[src/rtl/wb_queue_if.sv]
// Write-back queue bus: request side, register-file write port, read-forward lookup and status.
interface wb_queue_if #(parameter int DEPTH = 4);
  logic                     in_valid;
  logic                     in_ready;
  logic [3:0]               in_rd;
  logic [31:0]              in_data;
  logic                     drain_stall;
  logic [31:0]              C;
  logic [3:0]               rc;
  logic                     le;
  logic [3:0]               ra;
  logic [3:0]               rb;
  logic                     fwd_a_hit;
  logic                     fwd_b_hit;
  logic [31:0]              fwd_a;
  logic [31:0]              fwd_b;
  logic [$clog2(DEPTH):0]   count;
  logic                     empty;

  modport master (
    output in_valid, in_rd, in_data, drain_stall, ra, rb,
    input  in_ready, C, rc, le, fwd_a_hit, fwd_b_hit, fwd_a, fwd_b, count, empty
  );

  modport slave (
    input  in_valid, in_rd, in_data, drain_stall, ra, rb,
    output in_ready, C, rc, le, fwd_a_hit, fwd_b_hit, fwd_a, fwd_b, count, empty
  );
endinterface

[src/rtl/wb_queue.sv]
// Write-back FIFO feeding the 16x32 register file write port (C/rc/le, le active-low).
// Optional read forwarding of the youngest pending value is enabled by defining WBQ_FWD_EN.
module wb_queue #(
  parameter int DEPTH = 4
) (
  input logic      clk,
  input logic      clr,
  wb_queue_if.slave bus
);
  localparam int PW = $clog2(DEPTH);
  localparam int CW = PW + 1;

  logic [3:0]    rd_mem   [DEPTH];
  logic [31:0]   data_mem [DEPTH];
  logic [PW-1:0] head;
  logic [PW-1:0] tail;
  logic [CW-1:0] cnt;
  logic          full;
  logic          push;
  logic          pop;

  assign full  = (cnt == CW'(DEPTH));
  assign push  = bus.in_valid && !full && !clr;
  assign pop   = (cnt != '0) && !bus.drain_stall && !clr;

  // Ready is forced high during reset even if the queue was full; the push is still masked.
  assign bus.in_ready = clr || !full;
  assign bus.count    = cnt;
  assign bus.empty    = (cnt == '0);

  always_ff @(posedge clk) begin
    if (push) begin
      rd_mem[tail]   <= bus.in_rd;
      data_mem[tail] <= bus.in_data;
    end
  end

  always_ff @(posedge clk) begin
    if (clr) begin
      head   <= '0;
      tail   <= '0;
      cnt    <= '0;
      bus.le <= 1'b1;
      bus.C  <= '0;
      bus.rc <= '0;
    end else begin
      if (push) begin
        tail <= tail + 1'b1;
      end
      if (pop) begin
        bus.C  <= data_mem[head];
        bus.rc <= rd_mem[head];
        bus.le <= 1'b0;
        head   <= head + 1'b1;
      end else begin
        bus.le <= 1'b1;
      end
      case ({push, pop})
        2'b10:   cnt <= cnt + 1'b1;
        2'b01:   cnt <= cnt - 1'b1;
        default: cnt <= cnt;
      endcase
    end
  end

`ifdef WBQ_FWD_EN
  // Scan oldest to youngest so later matches override; the output stage is lowest priority.
  always_comb begin
    bus.fwd_a_hit = 1'b0;
    bus.fwd_b_hit = 1'b0;
    bus.fwd_a     = '0;
    bus.fwd_b     = '0;
    if (!bus.le && bus.rc == bus.ra) begin
      bus.fwd_a_hit = 1'b1;
      bus.fwd_a     = bus.C;
    end
    if (!bus.le && bus.rc == bus.rb) begin
      bus.fwd_b_hit = 1'b1;
      bus.fwd_b     = bus.C;
    end
    for (int i = 0; i < DEPTH; i++) begin
      if (CW'(i) < cnt) begin
        if (rd_mem[head + PW'(i)] == bus.ra) begin
          bus.fwd_a_hit = 1'b1;
          bus.fwd_a     = data_mem[head + PW'(i)];
        end
        if (rd_mem[head + PW'(i)] == bus.rb) begin
          bus.fwd_b_hit = 1'b1;
          bus.fwd_b     = data_mem[head + PW'(i)];
        end
      end
    end
  end
`else
  logic unused_read_addr;

  assign unused_read_addr = ^{bus.ra, bus.rb};
  assign bus.fwd_a_hit    = 1'b0;
  assign bus.fwd_b_hit    = 1'b0;
  assign bus.fwd_a        = '0;
  assign bus.fwd_b        = '0;
`endif
endmodule

[src/flat_wrapper.sv]
// flat-port wrapper written by rule: the top's interface ports become plain ports
module wb_queue_flat 
#(
  parameter int DEPTH = 4
)
  (clk, clr, bus_in_valid, bus_in_rd, bus_in_data, bus_drain_stall, bus_ra, bus_rb, bus_in_ready, bus_C, bus_rc, bus_le, bus_fwd_a_hit, bus_fwd_b_hit, bus_fwd_a, bus_fwd_b, bus_count, bus_empty);
  wb_queue_if #(.DEPTH(DEPTH)) bus_i ();
  input logic clk;
  input logic clr;
  input wire logic [$bits(bus_i.in_valid)-1:0] bus_in_valid;
  input wire logic [$bits(bus_i.in_rd)-1:0] bus_in_rd;
  input wire logic [$bits(bus_i.in_data)-1:0] bus_in_data;
  input wire logic [$bits(bus_i.drain_stall)-1:0] bus_drain_stall;
  input wire logic [$bits(bus_i.ra)-1:0] bus_ra;
  input wire logic [$bits(bus_i.rb)-1:0] bus_rb;
  output wire logic [$bits(bus_i.in_ready)-1:0] bus_in_ready;
  output wire logic [$bits(bus_i.C)-1:0] bus_C;
  output wire logic [$bits(bus_i.rc)-1:0] bus_rc;
  output wire logic [$bits(bus_i.le)-1:0] bus_le;
  output wire logic [$bits(bus_i.fwd_a_hit)-1:0] bus_fwd_a_hit;
  output wire logic [$bits(bus_i.fwd_b_hit)-1:0] bus_fwd_b_hit;
  output wire logic [$bits(bus_i.fwd_a)-1:0] bus_fwd_a;
  output wire logic [$bits(bus_i.fwd_b)-1:0] bus_fwd_b;
  output wire logic [$bits(bus_i.count)-1:0] bus_count;
  output wire logic [$bits(bus_i.empty)-1:0] bus_empty;
  assign bus_i.in_valid = bus_in_valid;
  assign bus_i.in_rd = bus_in_rd;
  assign bus_i.in_data = bus_in_data;
  assign bus_i.drain_stall = bus_drain_stall;
  assign bus_i.ra = bus_ra;
  assign bus_i.rb = bus_rb;
  assign bus_in_ready = bus_i.in_ready;
  assign bus_C = bus_i.C;
  assign bus_rc = bus_i.rc;
  assign bus_le = bus_i.le;
  assign bus_fwd_a_hit = bus_i.fwd_a_hit;
  assign bus_fwd_b_hit = bus_i.fwd_b_hit;
  assign bus_fwd_a = bus_i.fwd_a;
  assign bus_fwd_b = bus_i.fwd_b;
  assign bus_count = bus_i.count;
  assign bus_empty = bus_i.empty;
  wb_queue #(.DEPTH(DEPTH)) u_core (.clk(clk), .clr(clr), .bus(bus_i));
endmodule
[config.mk]
export PLATFORM = asap7
export DESIGN_NAME = wb_queue_flat
export DESIGN_NICKNAME = d
export VERILOG_FILES = /design/src/rtl/wb_queue_if.sv /design/src/rtl/wb_queue.sv /design/src/flat_wrapper.sv
export SDC_FILE = /design/constraint.sdc
export NUM_CORES = 1
export LEC_CHECK = 0
export ABC_AREA = 1
export CAP_MARGIN = 20
export CORE_ASPECT_RATIO = 0.8
export CORE_MARGIN = 1.5
export CORE_UTILIZATION = 45
export CORNER = TC
export DETAILED_ROUTE_END_ITERATION = 7
export DONT_BUFFER_PORTS = 1
export GPL_ROUTABILITY_DRIVEN = 0
export HOLD_SLACK_MARGIN = 10.0
export PLACE_DENSITY = 0.66
export SLEW_MARGIN = 20
export SYNTH_ARGS = -nofsm -noshare
export SYNTH_HDL_FRONTEND = slang
export SYNTH_SLANG_ARGS = --single-unit
[constraint.sdc]
# times in ps, capacitances in fF
create_clock -name clk -period 310 [get_ports clk]
set_input_delay 46.5 -clock clk [delete_from_list [all_inputs] [get_ports clk]]
set_output_delay 46.5 -clock clk [all_outputs]
set_load 10 [all_outputs]
# Word level (Yosys, flattened, before mapping)
# Memory sizes are Yosys's and may differ from the RTL's. A register that Yosys moved wholly into a read port is not among the register bits.
# Index checks and enable logic that the tools add are counted.
[totals] register_bits=8 mem_bits_rw=144 in_bits=48 out_inout_bits=108 n_memories=2
[mem_list] memory="u_core.data_mem" words=4 word_bits=32 read_ports=1 rd_clocked_by_memory_dff=1 write_ports=1 line="wb_queue.sv:14" text="logic [31:0] data_mem [DEPTH];"
[mem_list] memory="u_core.rd_mem" words=4 word_bits=4 read_ports=1 rd_clocked_by_memory_dff=1 write_ports=1 line="wb_queue.sv:13" text="logic [3:0] rd_mem [DEPTH];"
[classes] addsub=4 n_eq_ne=3 mux=4 reduce_logical=11
[op_table] op="$pmux 3 s2" count=1
[op_table] op="$add 2x1->2 const B" count=2
[op_table] op="$logic_and 1x1->1" count=4
[op_table] op="$add 3x1->3 const B" count=1
[op_table] op="$eq 3x3->1 const B" count=1
[op_table] op="$logic_not 1->1" count=3
[op_table] op="$logic_not 3->1" count=1
[op_table] op="$mux 1" count=3
[op_table] op="$reduce_bool 3->1" count=1
[op_table] op="$sub 3x1->3 const B" count=1
[op_table] op="$eq 2x1->1 const B" count=1
[op_table] op="$eq 2x2->1 const B" count=1
[op_table] op="$reduce_bool 2->1" count=1
[op_table] op="$logic_or 1x1->1" count=1

# Logic depth before layout (Yosys ltp)
# Gate-level depths: netlist of run 1.
[logic_depth] word_depth=6 depth_mapped=9 mapped_depth_nobuf=7

# Least setup slack after synthesis of run 1
# OpenSTA, ideal clock, no wires.
[synth_timing] path_type="reg2reg" from="reg u_core.cnt[2] (netlist: u_core.bus.count[2])" to="mem u_core.data_mem[1][17]" setup_ps=17.4 t_arrival_ps=269.5 path_slack_ps=23.0 stages_incl_launch_ff=8 n_path_buf=1 cell_sequence="DFFHQNx1 -> INVx3 -> AOI21x1 -> NAND2x2 -> NOR2x2 -> BUFx12f -> NAND2x1 -> OA21x2"
[synth_via] elab_chain_cells=6
[synth_lines] item="start, declared" line="wb_queue.sv:17" text="logic [CW-1:0] cnt;"
[synth_lines] item="start signal, assigned" line="wb_queue.sv:59" text="2'b10: cnt <= cnt + 1'b1;"
[synth_lines] item="start signal, assigned" line="wb_queue.sv:60" text="2'b01: cnt <= cnt - 1'b1;"
[synth_lines] item="start signal, assigned" line="wb_queue.sv:61" text="default: cnt <= cnt;"
[synth_lines] item="$eq 3x3->1" line="wb_queue.sv:22" text="assign full = (cnt == CW'(DEPTH));"
[synth_lines] item="$logic_not 1->1" line="wb_queue.sv:23" text="assign push = bus.in_valid && !full && !clr;"
[synth_lines] item="$logic_and 1x1->1 (2 in a row)" line="wb_queue.sv:23"
[synth_lines] item="$mux 1" line="wb_queue.sv:32" text="if (push) begin"
[synth_lines] item="$mux 1 (not written as such)" line="wb_queue.sv:34" text="data_mem[tail] <= bus.in_data;"
[synth_lines] item="end, declared" line="wb_queue.sv:14"
# Every way passes these cells.

# Worst setup path in the final report of run 1
[layout_timing] from="reg u_core.cnt[1] (netlist: u_core.bus.count[1])" to="mem u_core.data_mem[3][18]"
# The elaborated chain is that of the path after synthesis.

==> run_results.csv, run 1 <==
group,metric,value,unit
floorplan,die-area,402.1,sq um
final_layout,num_antenna_cells,0,
global_routing,grt.busiest_layer,"M2",
synth,ys_ff_latch,188,
pwr,clkPwrFrac,0.289,
pwr,power_frac_seq,0.457,
floorplan,die_x,22.05,um
drt,wl_per_cell,1.892,um
drt,drt_iter0_drc,65,
floorplan,fp.dieH,18.24,um
cts,cts_buffers,17,
final_layout,nFillCells,1463,
synth,ys_types,28,
synth,ys_seq_area_frac,0.4197,
worst_setup_path,timing.rr.start,"u_core.bus.count[1]",
timing,rsz0062_at_grt,"yes",
timing,slew_viol_final,0,
pwr,power.density,15650,nW/um^2
timing,period_minus_slack,299.6,ps
worst_setup_path,path_cells,"NAND2x2, INVx2, AOI21x1, NAND2x2, NOR2x2, BUFx10, NAND2x1, BUFx2, OAI21x1, BUFx2",
global_routing,grt_pass1_wl,3952,um
cts,clkTransAtPathRegs,19,ps
worst_setup_path,worst-r2r-setup-slack,10,ps
drt,vias,8676,
pwr,p_int,1.630,mW
worst_setup_path,crit_buf_inv,4,
global_routing,groute.usage.overall,0.07703,
worst_setup_path,end_kind,"flop",
placement,io_buffer_count,0,
worst_setup_path,cpPeakStageDelay,69,ps
timing,clock.fmax,3337,MHz
global_routing,use_m2,0.1779,
pwr,comb_power_share,0.253,
cts,cts_max_level,4,
synth,synth_area,130.6,sq um
cts,clk_path_buf_depth,2,
floorplan,initial_core_util,0.4628,
drt,antenna_left,0,
placement,dpl.hpwl,1616,um
timing,setup_violations,0,
synth,ys.flop_type,"DFFHQNx1",
global_routing,first_global_vias,8009,
floorplan,core,282.3,sq um
worst_setup_path,path_class,"flop to flop",
pwr,leakage,137.5,nW
worst_setup_path,r2r-end,"u_core.data_mem[3][18]",
pwr,ir_drop,4731,uV
worst_setup_path,required,392,ps
final_layout,stdcell_area,150.9,sq um
cts,cts_root_buf,"BUFx4",
synth,async_reset_ff_frac,0,
status,status,"finished, final reports clean",
timing,worst_pin_slew,205.8,ps
timing,finClkSkew,6.470,ps
final_layout,final_core_util,0.5346,
job,drv_cap,0,
final_layout,drive_gt1_frac,0.3404,
timing,finalSetupTns,0,ps
hold_path,hold_path_depth,5,
floorplan,ios,156,
drt,wl,2531,um
floorplan,num_rows,55,
global_routing,grt_max_degree,59,
global_routing,use_m4,0.02467,
cts,cts_tree,"done",
worst_setup_path,arrival,381,ps
synth,syn_area_per_cell,0.1246,sq um
worst_setup_path,path_max_fanout,32,
cts,cts_sinks,188,
timing,fin_crit_sh,0.9666,
timing,maxSlewHeadroom,0.3569,
worst_setup_path,cp_top_family,"buffers and inverters",
worst_setup_path,cp_slowest_cell,"DFFHQNx1",
hold_path,hold_class,"input pin to flop",
global_routing,use_m3,0.1517,
final_layout,layout.nets,1263,
timing,hold_viol_final,0,
drt,drtPass1Iterations,4,
pwr,switching_share,0.3097,
worst_setup_path,reg2regPathDepth,10,
synth,synthCells,1048,
hold_path,hp-start,"bus_in_rd[0]",
synth,ys.warnings.count,1,
pwr,switchingPower,0.7313,mW
final_layout,syn2layout_area_growth,15.53,%
global_routing,grt_overflow_total,0,
drt,drc_errors,0,
drt,vias_per_cell,6.484,
cts,clk_latency,87,ps
placement,postPlaceCellArea,130.0,sq um
worst_setup_path,start_kind,"flop",
hold_path,hold_path_end,"u_core.rd_mem[1][0]",
power groups by stage:
stage | sequential (mW) | clock, mW | combinational [mW]
2_1_floorplan | 1.10 | 0 | 0.510
3_3_place_gp | 1.11 | 0 | 0.521
3_5_place_dp | 1.11 | 0 | 0.524
4_1_cts | 1.08 | 0.691 | 0.598
5_1_grt | 1.09 | 0.712 | 0.628
6_report | 1.08 | 0.683 | 0.598
metal layers:
| layer | routed length (um) | vias to the layer above |
|---|---|---|
| M1 | - | 3512 |
| M2 | 1056 | 4664 |
| M3 | 1164 | 374 |
| M4 | 194 | 126 |
| M5 | 116 | 0 |
| M6 | 0 | 0 |
| M7 | 0 | - |
what timing repair did:
item,in CTS,in global routing
pin swaps,0,4
gates resized for setup,2,3
endpoints found under the hold margin,174,1
setup buffers,0,2
hold buffers,178,1
setup endpoints to repair,1,26
synth_stat cells (3+ instances only):
library cell  instances  share of area
BUFx3                11         0.0074
AND2x2               15          0.010
BUFx2               110          0.061
AND3x1                5         0.0033
INVx1               131          0.044
AOI21x1              27          0.024
BUFx12f               3         0.0060
OA21x2              136           0.11
NOR2x2                5         0.0056
NAND2x1             209           0.14
BUFx6f                3         0.0033
AO21x1               38          0.025
OAI22x1               5         0.0056
OAI21x1             107          0.096
NAND2x2               6         0.0067
NOR2x1               13         0.0087
DFFHQNx1            188           0.42
OR3x1                22          0.015
final cells by class:
class / instances / area, sq um / share of cell area
Clock buffer: 21 / 4.884 / 0.03237
Clock inverter: 11 / 2.522 / 0.01671
Inverter: 135 / 6.007 / 0.03981
Multi-Input combinational cell: 595 / 59.44 / 0.3939
Sequential cell: 188 / 54.85 / 0.3635
Tap cell: 110 / 3.208 / 0.02126
Tie cell: 66 / 2.887 / 0.01913
Timing Repair Buffer: 212 / 17.10 / 0.1133
registers in the layout (all words and copies together) (netlist names):
name              count
u_core.tail           2
u_core.bus.le         1
u_core.bus.rc         4
u_core.bus.C         32
u_core.rd_mem        16
u_core.head           2
u_core.bus.count      3
u_core.data_mem     128
worst reg2reg max path: stages, from the launching register on:
cell      delay [ps]
DFFHQNx1          69
NAND2x2           15
INVx2             13
AOI21x1           23
NAND2x2           32
NOR2x2            21
BUFx10            36
NAND2x1           34
BUFx2             23
OAI21x1           10
BUFx2             21
layout by cell type, fill, tap and decap left out, types with 3 or more instances in the layout:
cell type,n
OAI21x1,107
AND2x2,15
AO21x1,38
INVx6,3
BUFx2,179
NAND2x1,208
OAI22x1,5
NOR2x1,12
AND3x1,5
CKINVDCx6p67,3
NAND2x2,7
NOR2x2,6
TIELOx1,66
OR3x1,21
BUFx10,22
BUFx6f,7
OA21x2,136
BUFx3,20
INVx1,131
AOI21x1,27
DFFHQNx1,187
BUFx24,3
cells by family (layout without fill, tap and decap cells):
group	count (synthesis)	in the layout	synth area share
compound gates	317	317	0.2619
flops	188	188	0.4197
xor+xnor	1	1	0.001228
buf+inv	264	379	0.1259
other cells	1	66	0.0003349
simple gates	277	277	0.1910
metrics by stage:
| step | power [mW] | hold WS [ps] | cells | worst slack (ps) |
|---|---|---|---|---|
| 2_1_floorplan | 1.609 | 49.01 | 1113 | 23.02 |
| 3_3_place_gp | 1.628 | 50.23 | 1125 | 27.63 |
| 3_5_place_dp | 1.633 | 49.03 | 1125 | 23.45 |
| 4_1_cts | 2.370 | 12.37 | 1335 | 4.530 |
| 5_1_grt | 2.428 | 11.31 | 1338 | -2.195 |
| 6_report | 2.361 | 16.06 | 1338 | 10.37 |
how the worst max path moves through the flow:
stage,startpoint,endpoint,cells after the start
after CTS,u_core.bus.count[1],u_core.data_mem[3][18],10
final,u_core.bus.count[1],u_core.data_mem[3][18],10
after global routing,u_core.bus.count[1],u_core.data_mem[2][12],10
after global placement,u_core.bus.count[1],u_core.bus.C[13],8
after detailed placement,u_core.bus.count[1],u_core.data_mem[1][28],8
after floorplan,u_core.bus.count[2],u_core.data_mem[1][17],7
(Power assumes the default switching activity.)
==> run 2: changes to the inputs <==
CORE_MARGIN = unset   (was 1.5)
CORE_UTILIZATION = 55   (was 45)
PLACE_DENSITY = 0.77   (was 0.66)
==> run 2 against run 1 <==
  * Final area down 1.3%
  * Power shrank 2.6%
  * Sequential share of layout area rose by 0.46 points
  * Wire length down 4.7%
  * Combinational power about the same
  * Global-route usage up 2.0 points
  * First-iteration DRC count is 51% higher
  * Non-clock buffer count rose by 2
  * Critical path depth did not move
  * Die area fell by 25%
  * Clock skew shrank 0.31 ps
  * Cell count is 0.67% lower
  * Critical path type unchanged
  * Highest routed layer unchanged
==> run_results.csv, run 2 (same netlist as run 1, synthesis figures left out) <==
group,metric,value,unit
global_routing,grt_max_degree,93,
final_layout,layout.nets,1265,
final_layout,layout_common_cells,"NAND2x1 (208), DFFHQNx1 (187), BUFx2 (178)",
cts,clk_path_buf_depth,2,
pwr,power,2.300,mW
final_layout,top_register,"u_core.data_mem",
status,status,"finished, final reports clean",
worst_setup_path,required,390,ps
drt,antenna_left,0,
cts,clkTransAtPathRegs,18,ps
placement,postPlaceCellArea,129.7,sq um
final_layout,drive_gt1_frac,0.3409,
worst_setup_path,crit_buf_inv,4,
worst_setup_path,arrival,385,ps
hold_path,hold_class,"input pin to flop",
global_routing,first_global_vias,8118,
final_layout,num_antenna_cells,0,
floorplan,num_rows,50,
pwr,leakage,136.6,nW
drt,drtPass1Iterations,3,
final_layout,largest_reg_flops,128,
floorplan,fp.dieH,15.78,um
cts,cts_tree,"done",
floorplan,ios,156,
worst_setup_path,cpPeakStageDelay,67,ps
drt,wl_per_cell,1.814,um
cts,cts_root_buf,"BUFx4",
timing,clock.fmax,3275,MHz
floorplan,initial_core_util,0.5635,
worst_setup_path,path_class,"flop to flop",
placement,dpl.hpwl,1489,um
worst_setup_path,cp_top_family,"buffers and inverters",
placement,io_buffer_count,0,
global_routing,grt_overflow_total,0,
worst_setup_path,start_kind,"flop",
pwr,power.density,15440,nW/um^2
floorplan,die-area,303.5,sq um
cts,cts_sinks,188,
drt,wl,2411,um
final_layout,largestRegisters,"u_core.data_mem (128), u_core.bus.C (32), u_core.rd_mem (16)",
final_layout,fin_cells,1329,
drt,vias_per_cell,6.529,
floorplan,core,231.8,sq um
global_routing,groute.usage.overall,0.09747,
timing,worst_pin_slew,192.2,ps
timing,period_minus_slack,305.4,ps
drt,drc_errors,0,
worst_setup_path,path_cells,"NAND2x2, INVx2, AOI21x1, NAND2x2, NOR2x2, BUFx10, NAND2x1, BUFx2, OAI21x1, BUFx2",
job,drv_cap,0,
final_layout,final_common_cell,"NAND2x1",
timing,slew_viol_final,0,
pwr,ir_drop,6733,uV
placement,place_inst,1115,
worst_setup_path,path_max_fanout,36,
cts,cts_buffers,17,
drt,drt_iter0_drc,98,
final_layout,stdcell_area,149.0,sq um
floorplan,die_x,19.23,um
worst_setup_path,end_kind,"flop",
timing,finalSetupTns,0,ps
timing,finClkSkew,6.158,ps
drt,vias,8677,
cts,clk_latency,86,ps
global_routing,grt_pass1_wl,3783,um
timing,setup_violations,0,
timing,maxSlewHeadroom,0.3994,
final_layout,syn2layout_area_growth,14.08,%
timing,hold_viol_final,0,
cts,cts_max_level,4,
worst_setup_path,cp_slowest_cell,"DFFHQNx1",
timing,fin_crit_sh,0.9850,
## run 2: cell types whose count changed in the layout (fill, tap and decap cells not counted), sizes merged
cell / delta
INV: -1
BUF: +7
CKINVDC: -5
## run 2: worst min-delay path: stages
cell	delay, ps
BUFx2	15
BUFx2	20
NAND2x1	11
BUFx2	18
OAI21x1	7
## run 2: cell type report
type                       count  area, sq um
inverter                     135        6.007
clock buffer                  26        5.234
tie                           66        2.887
tap                          100        2.916
clock inverter                 5       0.4666
fill                        1244        82.81
sequential                   188        54.85
multi-input combinational    595        59.44
timing repair buffer         214        17.20
## run 2: path summary, 6_finish.rpt
check | start | depth (start not counted) | slack (ps) | end
worst max-delay path | u_core.bus.count[1] | 10 | 5 | u_core.data_mem[3][8]
worst min-delay path | bus_in_data[12] | 5 | 17 | u_core.data_mem[3][12]
worst max register to register | u_core.bus.count[1] | 10 | 5 | u_core.data_mem[3][8]
worst min register to register | u_core.data_mem[1][7] | 1 | 50 | u_core.data_mem[1][7]
## run 2: what timing repair did
item,CTS,global route
endpoints found under the setup margin,1,17
hold endpoints to repair,174,7
pin swaps,0,3
setup buffers,0,7
hold buffers,173,3
gates resized for setup,1,2
## run 2: through the flow
step / setup WS (ps) / hold WS, ps / util
after CTS: 0.9168 / 10.25 / 0.6386
after floorplan: 23.02 / 49.01 / -
after detailed placement: 28.13 / 49.09 / 0.5594
after global routing: -1.603 / 13.66 / 0.6428
after global placement: 31.26 / 47.75 / 0.5594
final: 4.643 / 17.17 / 0.6428
## run 2: metal layers
layer / wire length (um) / track usage / up-vias
M1: - / - / 3515
M2: 924 / 0.2156 / 4639
M3: 1172 / 0.1993 / 418
M4: 225 / 0.03618 / 105
M5: 88 / 0.02389 / 0
M6: 0 / 0 / 0
M7: 0 / 0 / -
## run 2: power breakdown
part | internal, mW | switching [mW] | total [mW]
combinational | 0.271 | 0.324 | 0.595
clock | 0.357 | 0.265 | 0.622
sequential | 0.992 | 0.0913 | 1.08
==> run 3: changes to the inputs <==
PLACE_DENSITY = unset   (was 0.77)
PLACE_DENSITY_LB_ADDON = 0.15   (was unset)
==> run 3 against run 2 <==
  * Global-route usage shrank 0.38 points
  * Sequential power barely moved
  * Maximum frequency up 2.7%
  * Count of clock-buffer cells in the layout fell by 6
  * Die area unchanged
  * Register-to-register slack gained 8 ps
  * Power fell by 0.32%
  * Hold slack got worse by 1.7 ps
  * Clock skew fell by 0.22 ps
  * Sequential share of layout area grew 0.25 points
  * Utilization down 0.44 points
  * Critical endpoint is now u_core.data_mem[2][18]
==> run_results.csv, run 3 (same netlist as run 1, synthesis figures left out) <==
group,metric,value,unit
worst_setup_path,cpPeakStageDelay,66,ps
worst_setup_path,path_max_fanout,40,
floorplan,num_rows,50,
floorplan,core,231.8,sq um
cts,cts_sinks,188,
final_layout,final_core_util,0.6384,
placement,io_buffer_count,0,
pwr,power.density,15490,nW/um^2
worst_setup_path,path_cells,"NAND2x2, INVx2, AOI21x1, NAND2x2, NOR2x2, BUFx10, NAND2x1, BUFx2, OAI21x1, BUFx2",
timing,setup_violations,0,
cts,clk_path_buf_depth,2,
drt,drtPass1Iterations,3,
placement,preCtsSetupSlack,17.64,ps
status,status,"finished, final reports clean",
final_layout,layout_common_cells,"NAND2x1 (208), DFFHQNx1 (187), BUFx2 (149)",
final_layout,largestRegisters,"u_core.data_mem (128), u_core.bus.C (32), u_core.rd_mem (16)",
timing,whs,15.51,ps
timing,worst_pin_slew,199.0,ps
global_routing,grt_pass1_wl,3637,um
worst_setup_path,start_kind,"flop",
timing,slew_viol_final,0,
drt,drt_iter0_drc,117,
cts,cts_root_buf,"BUFx4",
drt,vias_per_cell,6.426,
floorplan,fp.dieH,15.78,um
drt,drc_errors,0,
timing,finalSetupTns,0,ps
timing,fin_crit_sh,0.9588,
floorplan,initial_core_util,0.5635,
pwr,leakage,133.6,nW
drt,antenna_left,0,
hold_path,hold_class,"input pin to flop",
cts,clk_latency,85,ps
drt,m3_wirelength,1042,um
drt,dr_wl_m4,215,um
timing,setup_ws,12.77,ps
global_routing,grt_max_degree,83,
cts,cts_max_level,4,
worst_setup_path,end_kind,"flop",
timing,hold_viol_final,0,
drt,wl,2310,um
timing,maxSlewHeadroom,0.3780,
final_layout,top_register,"u_core.data_mem",
final_layout,largest_reg_flops,128,
placement,dpl.hpwl,1457,um
final_layout,layout.nets,1234,
global_routing,grt_overflow_total,0,
cts,clkTransAtPathRegs,19,ps
cts,cts_tree,"done",
final_layout,final_common_cell,"NAND2x1",
timing,finClkSkew,5.937,ps
pwr,ir_drop,4678,uV
timing,period_minus_slack,297.2,ps
final_layout,drive_gt1_frac,0.3244,
floorplan,die-area,303.5,sq um
floorplan,ios,156,
global_routing,first_global_vias,7606,
worst_setup_path,path_class,"flop to flop",
cts,cts_buffers,17,
timing,rsz0062_at_grt,"no",
job,drv_cap,0,
worst_setup_path,arrival,369,ps
worst_setup_path,required,382,ps
final_layout,syn2layout_area_growth,13.29,%
drt,vias,8347,
placement,place_inst,1115,
worst_setup_path,cp_slowest_cell,"DFFHQNx1",
floorplan,die_x,19.23,um
global_routing,groute.usage.overall,0.09363,
final_layout,fin_cells,1299,
drt,wl_per_cell,1.778,um
timing,clock.fmax,3364,MHz
drt,m2_length,980,um
final_layout,num_antenna_cells,0,
[run 3: cell types whose count changed in the layout (fill, tap and decap cells not counted)]
cell / previous run / this run
BUFx24: 2 / 3
BUFx10: 24 / 18
BUFx3: 25 / 21
BUFx12f: 0 / 1
BUFx6f: 8 / 10
BUFx4f: 2 / 0
CKINVDCx6p67: 0 / 1
INVx5: 2 / 3
INVx6: 1 / 0
INVx8: 0 / 2
BUFx2: 178 / 149
CKINVDCx5p33: 0 / 4
[run 3: layer usage]
layer	global-route usage	part of all wire
M5	0.02005	0.031
M3	0.1794	0.45
M2	0.2261	0.42
M7	0	0
M6	0	0
M4	0.03255	0.093
[run 3: layout make-up]
cell class                 instances  area (sq um)
fill                            1278         83.84
multi-input combinational        595         59.44
sequential                       188         54.85
timing repair buffer             183         15.06
inverter                         135         6.007
clock buffer                      20         4.447
tap                              100         2.916
tie                               66         2.887
clock inverter                    12         2.377
[run 3: worst paths after layout]
kind	start	endpoint	slack, ps	depth (start not counted)
min reg2reg	u_core.data_mem[2][11]	u_core.data_mem[2][11]	50	1
max reg2reg	u_core.bus.count[1]	u_core.data_mem[2][18]	13	10
max	u_core.bus.count[1]	u_core.data_mem[2][18]	13	10
min	bus_in_rd[2]	u_core.rd_mem[3][2]	16	5
[run 3: worst max-delay path, delay by kind of cell (launching register included)]
| kind | cells | cell delay (ps) |
|---|---|---|
| simple gates | 4 | 72 |
| compound gates | 2 | 36 |
| buf+inv | 4 | 95 |
| flops | 1 | 66 |
[run 3: timing repair]
item	4_1_cts	5_1_grt
gates resized for setup	2	4
hold buffers	149	0
setup endpoints to repair	1	21
cloned	0	0
pin swaps	0	2
setup buffers	0	3
hold endpoints to repair	176	0
[run 3: metrics by stage]
step	total power, mW	cell area [sq um]
2_1_floorplan	1.609	133.5
3_3_place_gp	1.626	129.8
3_5_place_dp	1.630	129.8
4_1_cts	2.298	147.6
5_1_grt	2.354	148.0
6_report	2.293	148.0
[run 3: power breakdown]
part	switching [mW]	internal [mW]	leakage, nW
sequential	0.0912	0.990	42.5
combinational	0.318	0.263	82.6
clock	0.300	0.329	8.46
